**src/rtl/mtile_writer.sv**
```systemverilog
// Host write path for tile mode: buffers one tile-map or tile-pixel byte write and
// commits it to screen RAM through the shared req/gnt arbiter. Optional macro: MTILE_WR_AUTOINC_EN.
module mtile_writer (
  input  logic        clk,
  input  logic        rst_n,
  input  logic        cpu_we,
  input  logic [2:0]  cpu_reg,
  input  logic [7:0]  cpu_data,
  output logic        mem_req,
  input  logic        mem_gnt,
  output logic [15:0] mem_addr,
  output logic [7:0]  mem_wdata,
  output logic        mem_we,
  output logic        busy,
  output logic        ovf
);

  typedef enum logic [1:0] {S_IDLE, S_REQ, S_WRITE} state_t;

  state_t     state;
  logic [4:0] cur_x;
  logic [3:0] cur_y;
  logic [7:0] tile_sel;
  logic [6:0] ptr;

  logic is_map, is_pix, cmd, accept, drop;

  assign is_map = cpu_we && (cpu_reg == 3'd2);
  assign is_pix = cpu_we && (cpu_reg == 3'd5);
  assign cmd    = is_map || is_pix;
  assign accept = cmd && (state == S_IDLE);
  assign drop   = cmd && (state != S_IDLE);

`ifdef MTILE_WR_AUTOINC_EN
  // Map cursor walks a 20x15 raster; out-of-range values fold back on the next step.
  logic       x_wrap;
  logic [4:0] x_adv;
  logic [3:0] y_adv;
  logic [6:0] ptr_adv;
  logic [7:0] tsel_adv;
  always_comb begin
    x_wrap   = (cur_x >= 5'd19);
    x_adv    = x_wrap ? 5'd0 : cur_x + 5'd1;
    y_adv    = !x_wrap ? cur_y : ((cur_y >= 4'd14) ? 4'd0 : cur_y + 4'd1);
    ptr_adv  = ptr + 7'd1;
    tsel_adv = (ptr == 7'd127) ? tile_sel + 8'd1 : tile_sel;
  end
`endif

  // Cursor/pointer registers; host writes land regardless of busy.
  always_ff @(posedge clk or negedge rst_n) begin
    if (!rst_n) begin
      cur_x    <= '0;
      cur_y    <= '0;
      tile_sel <= '0;
      ptr      <= '0;
      ovf      <= 1'b0;
    end else begin
      if (cpu_we) begin
        case (cpu_reg)
          3'd0: cur_x    <= cpu_data[4:0];
          3'd1: cur_y    <= cpu_data[3:0];
          3'd3: tile_sel <= cpu_data;
          3'd4: ptr      <= cpu_data[6:0];
          default: ;
        endcase
      end
`ifdef MTILE_WR_AUTOINC_EN
      if (accept && is_map) begin
        cur_x <= x_adv;
        cur_y <= y_adv;
      end
      if (accept && is_pix) begin
        ptr      <= ptr_adv;
        tile_sel <= tsel_adv;
      end
`endif
      if (drop)
        ovf <= 1'b1;
      else if (cpu_we && cpu_reg == 3'd7)
        ovf <= 1'b0;
    end
  end

  // Address/data are captured from the pre-advance cursors at acceptance.
  always_ff @(posedge clk or negedge rst_n) begin
    if (!rst_n) begin
      state     <= S_IDLE;
      mem_req   <= 1'b0;
      mem_we    <= 1'b0;
      busy      <= 1'b0;
      mem_addr  <= '0;
      mem_wdata <= '0;
    end else begin
      case (state)
        S_IDLE: if (accept) begin
          mem_addr  <= is_map ? {1'b1, 6'b0, cur_y, cur_x} : {1'b0, tile_sel, ptr};
          mem_wdata <= cpu_data;
          mem_req   <= 1'b1;
          busy      <= 1'b1;
          state     <= S_REQ;
        end
        S_REQ: if (mem_gnt) begin
          mem_req <= 1'b0;
          mem_we  <= 1'b1;
          state   <= S_WRITE;
        end
        S_WRITE: begin
          mem_we <= 1'b0;
          busy   <= 1'b0;
          state  <= S_IDLE;
        end
        default: begin
          mem_req <= 1'b0;
          mem_we  <= 1'b0;
          busy    <= 1'b0;
          state   <= S_IDLE;
        end
      endcase
    end
  end

endmodule

```
**config.mk**
```make
export PLATFORM = ihp-sg13g2
export DESIGN_NAME = mtile_writer
export DESIGN_NICKNAME = d
export VERILOG_FILES = /design/src/rtl/mtile_writer.sv
export SDC_FILE = /design/constraint.sdc
export NUM_CORES = 1
export LEC_CHECK = 0
export BUFFER_PORTS_ARGS = -buffer_cell sg13g2_buf_2
export CAP_MARGIN = 25
export CORE_MARGIN = 35
export CORE_UTILIZATION = 45
export DETAILED_ROUTE_END_ITERATION = 12
export PLACE_DENSITY = 0.79
export SYNTH_ARGS = -nofsm -noshare
export SYNTH_HDL_FRONTEND = slang
export SYNTH_SLANG_ARGS = --single-unit
export TNS_END_PERCENT = 100
```
**constraint.sdc**
```tcl
create_clock -name clk -period 1.8 [get_ports clk]
set_clock_uncertainty 0.05 [all_clocks]
set_input_delay 0.36 -clock clk [delete_from_list [all_inputs] [get_ports clk]]
set_output_delay 0.36 -clock clk [all_outputs]
set_load 0.1 [all_outputs]
```
# [Word-level counts from Yosys, hierarchy flattened]
# Index checks and enable logic that the tools add are counted.
[totals] register_bits=54 inputBits=15 out_inout_bits=28 wordCells=55
[classes] eq_ne=10 mux=12 bitwise=3 reduce_logical=19
[op_table] operator="$mux W16" n=1
[op_table] operator="$reduce_and A2 Y1" n=8
[op_table] operator="$eq A3 B3 Y1 const B" n=3
[op_table] operator="$eq A3 B2 Y1 const B" n=2
[op_table] operator="$logic_and A1 B1 Y1" n=5
[op_table] operator="$mux W1" n=5
[op_table] operator="$mux W2" n=2
[op_table] operator="$ne A2 B2 Y1 const B" n=2
[op_table] operator="$pmux W1 S2" n=2
[op_table] operator="$pmux W2 S2" n=1
[op_table] operator="$reduce_bool A2 Y1" n=2
[op_table] operator="$eq A3 B1 Y1 const B" n=1
[op_table] operator="$logic_not A3 Y1" n=1
[op_table] operator="$not A1 Y1" n=3
[op_table] operator="$pmux W1 S3" n=1
[op_table] operator="$reduce_and A3 Y1" n=1
[op_table] operator="$eq A2 B1 Y1 const B" n=1
[op_table] operator="$eq A2 B2 Y1 const B" n=1
[op_table] operator="$logic_not A2 Y1" n=1
[op_table] operator="$logic_or A1 B1 Y1" n=1

# [Longest topological paths before layout]
# Gate-level depths: netlist of run 1.
[depth] depth_word=6 mapped_depth=6 ltp_nobuf=4

# [Worst setup path before layout of run 1]
# OpenSTA, ideal clock, no wires.
[synth_timing] kind="input port to flip-flop" start="input port cpu_reg[2]" end="register mem_addr[10]" setup_time_ns=0.126 t_arrival_ns=1.012 t_required_ns=1.624 setup_slack_ns=0.612 path_stages=6 path_cell_list="nand2b_1 -> o21ai_1 -> and3_1 -> buf_8 -> buf_8 -> mux2_1"
[synth_via] elab_chain_cells=5 word_cells_on_any_way=8 classes_between="eq/ne: 2; mux: 1; reduce/logical: 5"
[synth_rtl] element="start: declaration" line="7" text="input logic [2:0] cpu_reg,"
[synth_rtl] element="$eq A3 B2 Y1 or $eq A3 B3 Y1 (tied branches)" line="28, 29"
[synth_rtl] element="$logic_and A1 B1 Y1, on equally long branches" line="28, 29"
[synth_rtl] element="$logic_or A1 B1 Y1" line="30" text="assign cmd = is_map || is_pix;"
[synth_rtl] element="$logic_and A1 B1 Y1" line="31" text="assign accept = cmd && (state == S_IDLE);"
[synth_rtl] element="$reduce_and A2 Y1 (no line)"
[synth_rtl] element="end signal: assignment" line="97" text="mem_addr <= is_map ? {1'b1, 6'b0, cur_y, cur_x} : {1'b0, tile_sel, ptr};"
[synth_rtl] element="end: declaration" line="11" text="output logic [15:0] mem_addr,"
# Several ways; a longest one is shown, not always the timed one.
# A chain may end at the register's enable or synchronous reset.

# [Final worst setup path of run 1]
[layout_timing] start="input port cpu_reg[2]" end="register mem_addr[4]"
# The elaborated chain is that of the path after synthesis.

==> results of run 1 <==
==> report_power, final <==
part           internal [mW]  switching, mW  total [mW]
Sequential              2.08          0.112        2.19
Clock                  0.188          0.242       0.429
Combinational          0.336          0.975        1.31
Total                   2.60           1.33        3.93
==> placed cells by master (no fill, tap or decap) <==
master / n
a21o_1: 2
a21oi_1: 2
and2_1: 7
and3_1: 3
buf_1: 13
buf_2: 46
buf_4: 9
dfrbpq_1: 54
inv_1: 3
mux2_1: 56
nand2_1: 3
nand2b_1: 5
nand3_1: 2
nand3b_1: 2
nor2_1: 3
nor2b_1: 2
nor2b_2: 1
nor3_1: 1
o21ai_1: 4
==> area by class of cell <==
cell class	count	area, sq um
clock inverter	2	10.9
inverter	1	5.44
fill	462	3990
multi-input combinational	93	1370
timing repair buffer	59	512
sequential	54	2650
clock buffer	9	131
==> cell families (layout without fill, tap and decap cells) <==
kind of cell,count (synthesis),after routing,synth area share [%]
buf+inv,8,71,3.11
flops,54,54,63.8
compound gates,8,8,1.93
simple gates,29,29,6.61
mux,56,56,24.5
==> worst register-to-register path: cells and delay by family, from the launching register on <==
kind	cells	stage delay, ns
and+or+nand+nor	2	0.28
muxes	1	0.18
buffers and inverters	2	0.33
DFF	1	0.23
==> through the flow <==
stage | setup WS [ns] | hold WS (ns)
after floorplan | 0.612 | 0.248
after global placement | 0.298 | 0.230
after detailed placement | 0.259 | 0.246
after CTS | 0.513 | 0.236
after global routing | 0.444 | 0.229
final | 0.517 | 0.247
==> metal layers <==
metal | routed length [um] | vias up | global-route usage, %
Metal4 | 2 | 0 | 0
Metal2 | 3730 | 589 | 7.93
Metal3 | 3370 | 2 | 6.40
Metal1 | - | 717 | -
Metal5 | 0 | - | 0
==> final timing paths <==
| kind | end | slack [ns] | depth (start not counted) | from |
|---|---|---|---|---|
| worst max-delay path | mem_addr[4] | 0.52 | 7 | cpu_reg[2] |
| worst min-delay path | state[1] | 0.25 | 2 | mem_gnt |
| worst max register to register | mem_addr[4] | 0.62 | 5 | state[1] |
| worst min register to register | busy | 0.25 | 2 | busy |
| max in group asynchronous | busy | 0.90 | 3 | rst_n |
| min in group asynchronous | tile_sel[0] | 0.32 | 1 | rst_n |
==> flip-flops by register name, indices dropped and copies added (netlist names) <==
signal     flops
busy           1
cur_x          5
cur_y          4
mem_addr      16
mem_req        1
mem_wdata      8
mem_we         1
ovf            1
ptr            7
state          2
tile_sel       8
==> impl_metrics.csv, run 1 <==
group,metric,value,unit
run_status,status,"finished clean",
cells_and_area,area_growth,12.8,%
global_routing,antenna_found_initial,0,
route,ant_nets,0,
global_routing,grt_pass1_vias,1477,
setup_path,critPathKind,"input pin to register",
clocking,cts_tree,"built",
logic_synthesis,synthFlopType,"dfrbpq_1",
route,dr.pass1.iters,3,
route,wl,7100,um
logic_synthesis,postSynthAreaPerCell,26.7,sq um
floorplanning,io_pins,43,
timing,finalSetupViolCount,0,
floorplanning,dieArea,0.0275,sq mm
setup_path,critPathLaunchType,"input pin",
run,drv_cap,0,
route,vias,1308,
placed_design,place_area,0.00453,sq mm
setup_path,crit_path_end_kind,"register",
clocking,cts_max_level,3,
logic_synthesis,synthTopCellsByArea,"dfrbpq_1 64%, mux2_1 25%, buf_8 2.3%",
floorplanning,die_h,166,um
timing,drv_fanout,0,
pwr,p_total,3.93,mW
pwr,ir_worst_vdd,6300,uV
cells_and_area,instances_no_fill,218,
route,first_iter_violations,44,
global_routing,track_usage,3.55,%
clocking,cts_buffers,9,
logic_synthesis,yosysTopAreaCellShare,63.8,%
floorplanning,num_tap_cells,0,
timing,tightest_slew,0.258,ns
cells_and_area,utilization,53.9,%
clocking,cts-root-buf,"buf_4",
route,drcViolationCount,0,
setup_path,crit_buf_inv,3,
timing,fin_crit_sh,71.3,%
global_routing,grt_overflow,0,
setup_path,slowest_delay,0.18,ns
cells_and_area,design_area,0.00467,sq mm
setup_path,cp_max_fo,8,
pwr,p_leak,278,nW
clocking,cts_num_sinks,54,
logic_synthesis,yosysUniqueCellTypes,19,
logic_synthesis,ys_seq_area_share,63.8,%
pwr,powerDensity,840,mW/mm^2
logic_synthesis,synth_commonest_cells,"56 x mux2_1, 54 x dfrbpq_1, 7 x and2_1",
logic_synthesis,synth.most_common_cell,"mux2_1",
setup_path,worstPathCellList,"buf_2 -> nand2b_1 -> o21ai_1 -> and3_1 -> buf_2 -> buf_2 -> mux2_1",
setup_path,cp_slowest_cell,"mux2_1",
placed_design,dp_cells,207,
timing,clock.fmax,780,MHz
logic_synthesis,yosysWarnings,1,
clocking,clk_pin_slew,0.05,ns
floorplanning,start_util,47.8,%
floorplanning,fp.coreArea,0.00867,sq mm
worst_hold_path,hold_class,"input pin to register",
placed_design,portBuffers,42,
clocking,post-cts-setup-buffers,0,
route,viasPerCell,6.00,
setup_path,critPathArrivalTime,1.35,ns
floorplanning,die_x,166,um
cells_and_area,layout-drive-gt1-share,25.7,%
logic_synthesis,synth_cells,155,
clocking,clk_latency,0.23,ns
floorplanning,core.rowCount,24,
placed_design,hpwl,5630,um
logic_synthesis,netlist_area,0.00414,sq mm
logic_synthesis,synth_fp_nets,170,
clocking,cts.hold.buffers_added,0,
cells_and_area,nNetsFinal,233,
placed_design,globalplace.congestion,0.520,
global_routing,grt_first_pass_wirelength,10800,um
clocking,cts_resized,0,
timing,finalHoldViolCount,0,
timing,rsz0062_at_grt,"no",
logic_synthesis,ys_ff_latch,54,
clocking,clk_path_buf_depth,2,
setup_path,crit_family,"buffers and inverters",
route,wl_per_cell,32.6,um
global_routing,grt_max_degree,9,
timing,slew_headroom,89.7,%
setup_path,worst_ep_required_time,1.87,ns
cells_and_area,diodes,0,
timing,setup_tns,0,ns
timing,post-route-min-period,1.28,ns
logic_synthesis,synth_area_leader_cell,"dfrbpq_1",
timing,drv_slew,0,
setup_path,crit_top_cell,"buf_2",
Power figures use the tool's default switching activity.
==> run 2, diff against run 1 <==
- ABC_AREA: unset -> 1
- PLACE_DENSITY: 0.79 -> 0.82
- clock period: 1.8 -> 1.1 ns (I/O delays scaled with it)
==> run 2 against run 1 <==
- area after synthesis up 2.2%
- power up 45%
- register-to-register slack worse by 0.42 ns
- synthesized cell count up 65%
- sequential share of layout area down 4.6 points
- die area up 1.3%
- non-clock buffer count up 19
- via count up 44%
- critical path type is now register to primary output
- critical endpoint is now mem_addr[6]
- largest cell class unchanged
==> impl_metrics.csv, run 2 <==
group,metric,value,unit
cells_and_area,utilization,57.8,%
logic_synthesis,yosysUniqueCellTypes,18,
timing,finalHoldViolCount,0,
pwr,ir_worst_vdd,7870,uV
clocking,post-cts-setup-buffers,0,
logic_synthesis,synth.most_common_cell,"nand2_1",
route,wl_metal2,4460,um
timing,fin_crit_sh,84.6,%
route,drcViolationCount,0,
cells_and_area,area_growth,20.1,%
cells_and_area,reg_top3,"mem_addr (16), mem_wdata (8), tile_sel (8)",
setup_path,crit_buf_inv,1,
cells_and_area,layout_commonest_cell,"nand2_1",
route,wl,8280,um
clocking,cts_num_sinks,54,
cells_and_area,instances_no_fill,337,
run_status,status,"finished clean",
floorplanning,io_pins,43,
logic_synthesis,postSynthAreaPerCell,16.6,sq um
cells_and_area,diodes,0,
floorplanning,die_h,167,um
cells_and_area,final_cell_mix,"109 x nand2_1, 54 x dfrbpq_1, 53 x buf_2, 27 x o21ai_1",
clocking,cts_buffers,9,
route,wl_metal4,50,um
timing,clock.fmax,1070,MHz
clocking,cts_resized,0,
logic_synthesis,synth_area_leader_cell,"dfrbpq_1",
timing,drv_slew,0,
clocking,clk_pin_slew,0.05,ns
route,first_iter_violations,107,
floorplanning,start_util,48.1,%
global_routing,grt_pass1_vias,1998,
route,dr_wl_metal3,3770,um
setup_path,crit_path_end_kind,"primary output",
clocking,clk_path_buf_depth,2,
clocking,cts.hold.buffers_added,0,
global_routing,grt_first_pass_wirelength,12600,um
global_routing,track_usage,4.04,%
clocking,cts_max_level,3,
timing,drv_fanout,0,
floorplanning,core.rowCount,24,
placed_design,hpwl,6740,um
setup_path,cp_max_fo,2,
setup_path,cp_slowest_cell,"buf_2",
route,wl_per_cell,24.6,um
setup_path,critPathLaunchType,"register",
timing,finalSetupViolCount,0,
clocking,cts_tree,"built",
logic_synthesis,netlist_area,0.00423,sq mm
logic_synthesis,synth_cells,255,
cells_and_area,fillers,471,
clocking,cts-root-buf,"buf_4",
worst_hold_path,hold_class,"input pin to register",
run,drv_cap,0,
logic_synthesis,ys_ff_latch,54,
setup_path,worstPathCellList,"buf_2",
logic_synthesis,synthTopCellsByArea,"dfrbpq_1 62%, nand2_1 19%, o21ai_1 5.8%",
timing,tightest_slew,0.224,ns
setup_path,worst_ep_required_time,0.83,ns
setup_path,slowest_delay,0.22,ns
setup_path,critPathKind,"register to primary output",
route,viasPerCell,5.59,
logic_synthesis,synth_commonest_cells,"109 x nand2_1, 54 x dfrbpq_1, 27 x o21ai_1",
pwr,powerDensity,1120,mW/mm^2
setup_path,critPathArrivalTime,0.66,ns
floorplanning,fp.coreArea,0.00880,sq mm
pwr,p_leak,260,nW
cells_and_area,layout-drive-gt1-share,23.1,%
cells_and_area,largest_register,"mem_addr",
floorplanning,num_tap_cells,0,
logic_synthesis,yosysTopAreaCellShare,62.5,%
floorplanning,die_x,167,um
placed_design,globalplace.congestion,0.512,
route,ant_nets,0,
timing,post-route-min-period,0.931,ns
global_routing,grt_max_degree,9,
logic_synthesis,yosysWarnings,1,
global_routing,grt_overflow,0,
timing,slew_headroom,91.1,%
clocking,clk_latency,0.23,ns
placed_design,dp_cells,326,
timing,rsz0062_at_grt,"no",
logic_synthesis,ys_seq_area_share,62.5,%
cells_and_area,nNetsFinal,352,
placed_design,portBuffers,42,
global_routing,antenna_found_initial,0,
logic_synthesis,synth_fp_nets,270,
route,vias,1884,
route,dr.pass1.iters,4,
cells_and_area,largest_reg_flops,16,
setup_path,crit_family,"buffers and inverters",
floorplanning,dieArea,0.0279,sq mm
logic_synthesis,synthFlopType,"dfrbpq_1",
-- run 2: area by class of cell --
class	instances	area [sq um]	area share [%]
Clock buffer	9	131	2.57
Timing Repair Buffer	78	773	15.2
Clock inverter	2	10.9	0.214
Multi-Input combinational cell	177	1430	28.2
Sequential cell	54	2650	52.0
Inverter	17	94.3	1.85
-- run 2: layer usage --
layer   vias to the layer above  GRT usage, %  share of wire [%]
Metal5                        -             0                  0
Metal4                        0             0               0.60
Metal3                       21          6.86                 45
Metal2                      839          9.55                 54
Metal1                     1024             -                  -
-- run 2: final timing paths --
| path | startpoint | to | slack (ns) | depth (start not counted) |
|---|---|---|---|---|
| worst max register to register | state[0] | mem_wdata[0] | 0.20 | 5 |
| min in group asynchronous | rst_n | mem_wdata[0] | 0.18 | 1 |
| worst min-delay path | cpu_data[6] | mem_wdata[6] | 0.12 | 3 |
| worst max-delay path | mem_addr[6] | mem_addr[6] | 0.17 | 1 |
| worst min register to register | mem_wdata[6] | mem_wdata[6] | 0.24 | 2 |
| max in group asynchronous | rst_n | mem_addr[10] | 0.53 | 3 |
-- run 2: cell families (layout without fill, tap and decap cells) --
kind of cell | Yosys count | after routing | share of synthesized area (%)
AND/OR/NAND/NOR | 147 | 147 | 27.0
flip-flops | 54 | 54 | 62.5
AO/OA/AOI/OAI | 29 | 29 | 6.30
buffers and inverters | 24 | 106 | 3.77
multiplexers | 1 | 1 | 0.428
-- run 2: power breakdown --
group          internal [mW]  switching [mW]  total [mW]
Clock                  0.307           0.394       0.701
Sequential              3.23           0.144        3.37
Combinational          0.354            1.27        1.63
Total                   3.89            1.81        5.70
-- run 2: stage by stage --
| step | power (mW) | worst slack, ns | setup TNS [ns] | hold WS, ns | instance area, sq um |
|---|---|---|---|---|---|
| 2_1_floorplan | 4.61 | 0.0160 | 0 | 0.218 | 4230 |
| 3_3_place_gp | 5.03 | 0.0174 | 0 | 0.227 | 4940 |
| 3_5_place_dp | 5.06 | -0.0441 | -0.136 | 0.231 | 4940 |
| 4_1_cts | 5.75 | 0.0725 | 0 | 0.109 | 5080 |
| 5_1_grt | 5.92 | 0.109 | 0 | 0.0966 | 5090 |
| 6_report | 5.70 | 0.169 | 0 | 0.116 | 5090 |
==> run 3, diff against run 2 <==
- clock period: 1.1 -> 0.8 ns (I/O delays scaled with it)
==> run 3 against run 2 <==
- the run now ends with setup timing unresolved
- first-iteration DRC count up 3.7%
- core utilization up 8.1 points
- critical path depth increased by 5
- worst setup slack got worse by 0.24 ns
- via count increased by 6.8%
- wire length rose by 12%
- final cell count is 5.0% higher
- sequential cell count stayed put
- final area increased by 14%
- count of clock-buffer cells in the layout is the same
- sequential power rose by 42%
- non-clock buffer count rose by 17
- largest power group unchanged
- highest routed layer unchanged
==> impl_metrics.csv, run 3 (synthesis gave the netlist of run 2 again) <==
group,metric,value,unit
setup_path,r2r_end,"mem_addr[5]",
clocking,cts-root-buf,"buf_4",
worst_hold_path,hold_end,"mem_wdata[2]",
floorplanning,core.rowCount,24,
floorplanning,die_x,167,um
setup_path,reg2reg_from,"state[0]",
cells_and_area,utilization,65.9,%
floorplanning,die_h,167,um
setup_path,r2r_cells,6,
cells_and_area,layout_commonest_cell,"nand2_1",
timing,hold_ws,0.0589,ns
run,drv_cap,0,
route,dr.pass1.iters,4,
global_routing,grt_first_pass_wirelength,14000,um
timing,finalHoldViolCount,0,
timing,drv_slew,0,
run_status,status,"complete, but fails checks",
cells_and_area,largest_register,"mem_addr",
clocking,cts_max_level,3,
placed_design,dp_cells,337,
route,vias,2013,
pwr,powerDensity,1490,mW/mm^2
setup_path,crit_path_end_kind,"register",
cells_and_area,largest_reg_flops,16,
floorplanning,start_util,48.1,%
cells_and_area,layout-drive-gt1-share,36.2,%
timing,finalSetupViolCount,28,
timing,fin_crit_sh,109,%
global_routing,grt_pass1_vias,2140,
route,viasPerCell,5.69,
clocking,cts.hold.buffers_added,0,
placed_design,globalplace.congestion,0.513,
floorplanning,fp.coreArea,0.00880,sq mm
global_routing,antenna_found_initial,0,
worst_hold_path,hold_start,"cpu_data[2]",
floorplanning,dieArea,0.0279,sq mm
global_routing,grt_overflow,0,
setup_path,critPathKind,"register to register",
worst_hold_path,hold_class,"input pin to register",
placed_design,portBuffers,42,
timing,clock.fmax,1150,MHz
timing,tightest_slew,0.148,ns
setup_path,crit_start,"state[0]",
clocking,cts_tree,"built",
pwr,p_leak,241,nW
floorplanning,num_tap_cells,0,
cells_and_area,area_growth,36.9,%
placed_design,pre_cts_ws,-0.231,ns
route,wl_per_cell,26.1,um
run_status,violations,"setup timing",
setup_path,cp_max_fo,8,
placed_design,hpwl,7070,um
clocking,clk_pin_slew,0.05,ns
worst_hold_path,min_delay_path_depth,3,
timing,post-route-min-period,0.870,ns
timing,drv_fanout,0,
setup_path,rrSetupSlack,-0.07,ns
global_routing,track_usage,4.38,%
clocking,cts_buffers,9,
route,drcViolationCount,0,
cells_and_area,instances_no_fill,354,
timing,rsz0062_at_grt,"yes",
route,first_iter_violations,111,
pwr,p_total,8.64,mW
setup_path,critPathArrivalTime,0.94,ns
clocking,clk_path_buf_depth,2,
cells_and_area,nNetsFinal,369,
cells_and_area,reg_top3,"mem_addr (16), mem_wdata (8), tile_sel (8)",
clocking,clk_latency,0.23,ns
clocking,cts_num_sinks,54,
setup_path,critPathLaunchType,"register",
timing,fin_ws,-0.0702,ns
route,wl,9230,um
cells_and_area,diodes,0,
setup_path,worst_ep_required_time,0.87,ns
global_routing,grt_max_degree,9,
cells_and_area,final_cell_mix,"95 x nand2_1, 35 x buf_8, 28 x dfrbpq_1, 27 x o21ai_1, 27 x buf_1",
pwr,ir_worst_vdd,12000,uV
timing,slew_headroom,94.1,%
floorplanning,io_pins,43,
route,ant_nets,0,
## run 3: cell types whose count changed in the layout (fill, tap and decap cells not counted), sizes merged
cell / previous run / this run
buf: 87 / 104
## run 3: through the flow
stage / TNS [ns] / area [sq um]
floorplan: -4.61 / 4270
global placement: -8.08 / 5070
detailed placement: -9.15 / 5070
CTS: -0.822 / 5660
global route: -2.61 / 5800
finish: -1.51 / 5800
## run 3: worst max-delay path, stage by stage, from the launching register on
cell	delay, ns
dfrbpq_2	0.19
nor2_2	0.14
nand2_2	0.10
buf_1	0.10
buf_4	0.10
nand2_1	0.05
nand2_2	0.04
## run 3: area by class of cell
class                      instances  area [sq um]
clock buffer                       9           131
clock inverter                     2          10.9
fill                             401          3000
inverter                          17           105
multi-input combinational        177          1500
sequential                        54          2690
timing repair buffer              95          1360
## run 3: metal layers
metal / GRT usage, % / wire (um) / up-vias
Metal2: 10.8 / 4990 / 932
Metal3: 7.10 / 4140 / 20
Metal5: 0 / 0 / -
Metal4: 0 / 98 / 0
Metal1: - / - / 1061
## run 3: timing repair
item | 4_1_cts | 5_1_grt
setup buffers | 1 | 5
pin swaps | 0 | 3
gates resized for setup | 66 | 36
hold endpoints to repair | 0 | 0
setup endpoints to repair | 56 | 65
## run 3: worst max path at each step
stage / to / slack [ns] / cells after the start
final: mem_addr[5] / -0.07 / 6
after global routing: mem_addr[0] / -0.12 / 6
after CTS: mem_addr[10] / -0.04 / 4
after detailed placement: mem_addr[2] / -0.23 / 9
after floorplan: mem_addr[0] / -0.21 / 8
after global placement: ptr[4] / -0.21 / 6
## run 3: report_power, final
group,internal (mW),switching [mW]
registers,4.51,0.286
clock network,0.423,0.560
logic,1.04,1.83
total,5.97,2.67
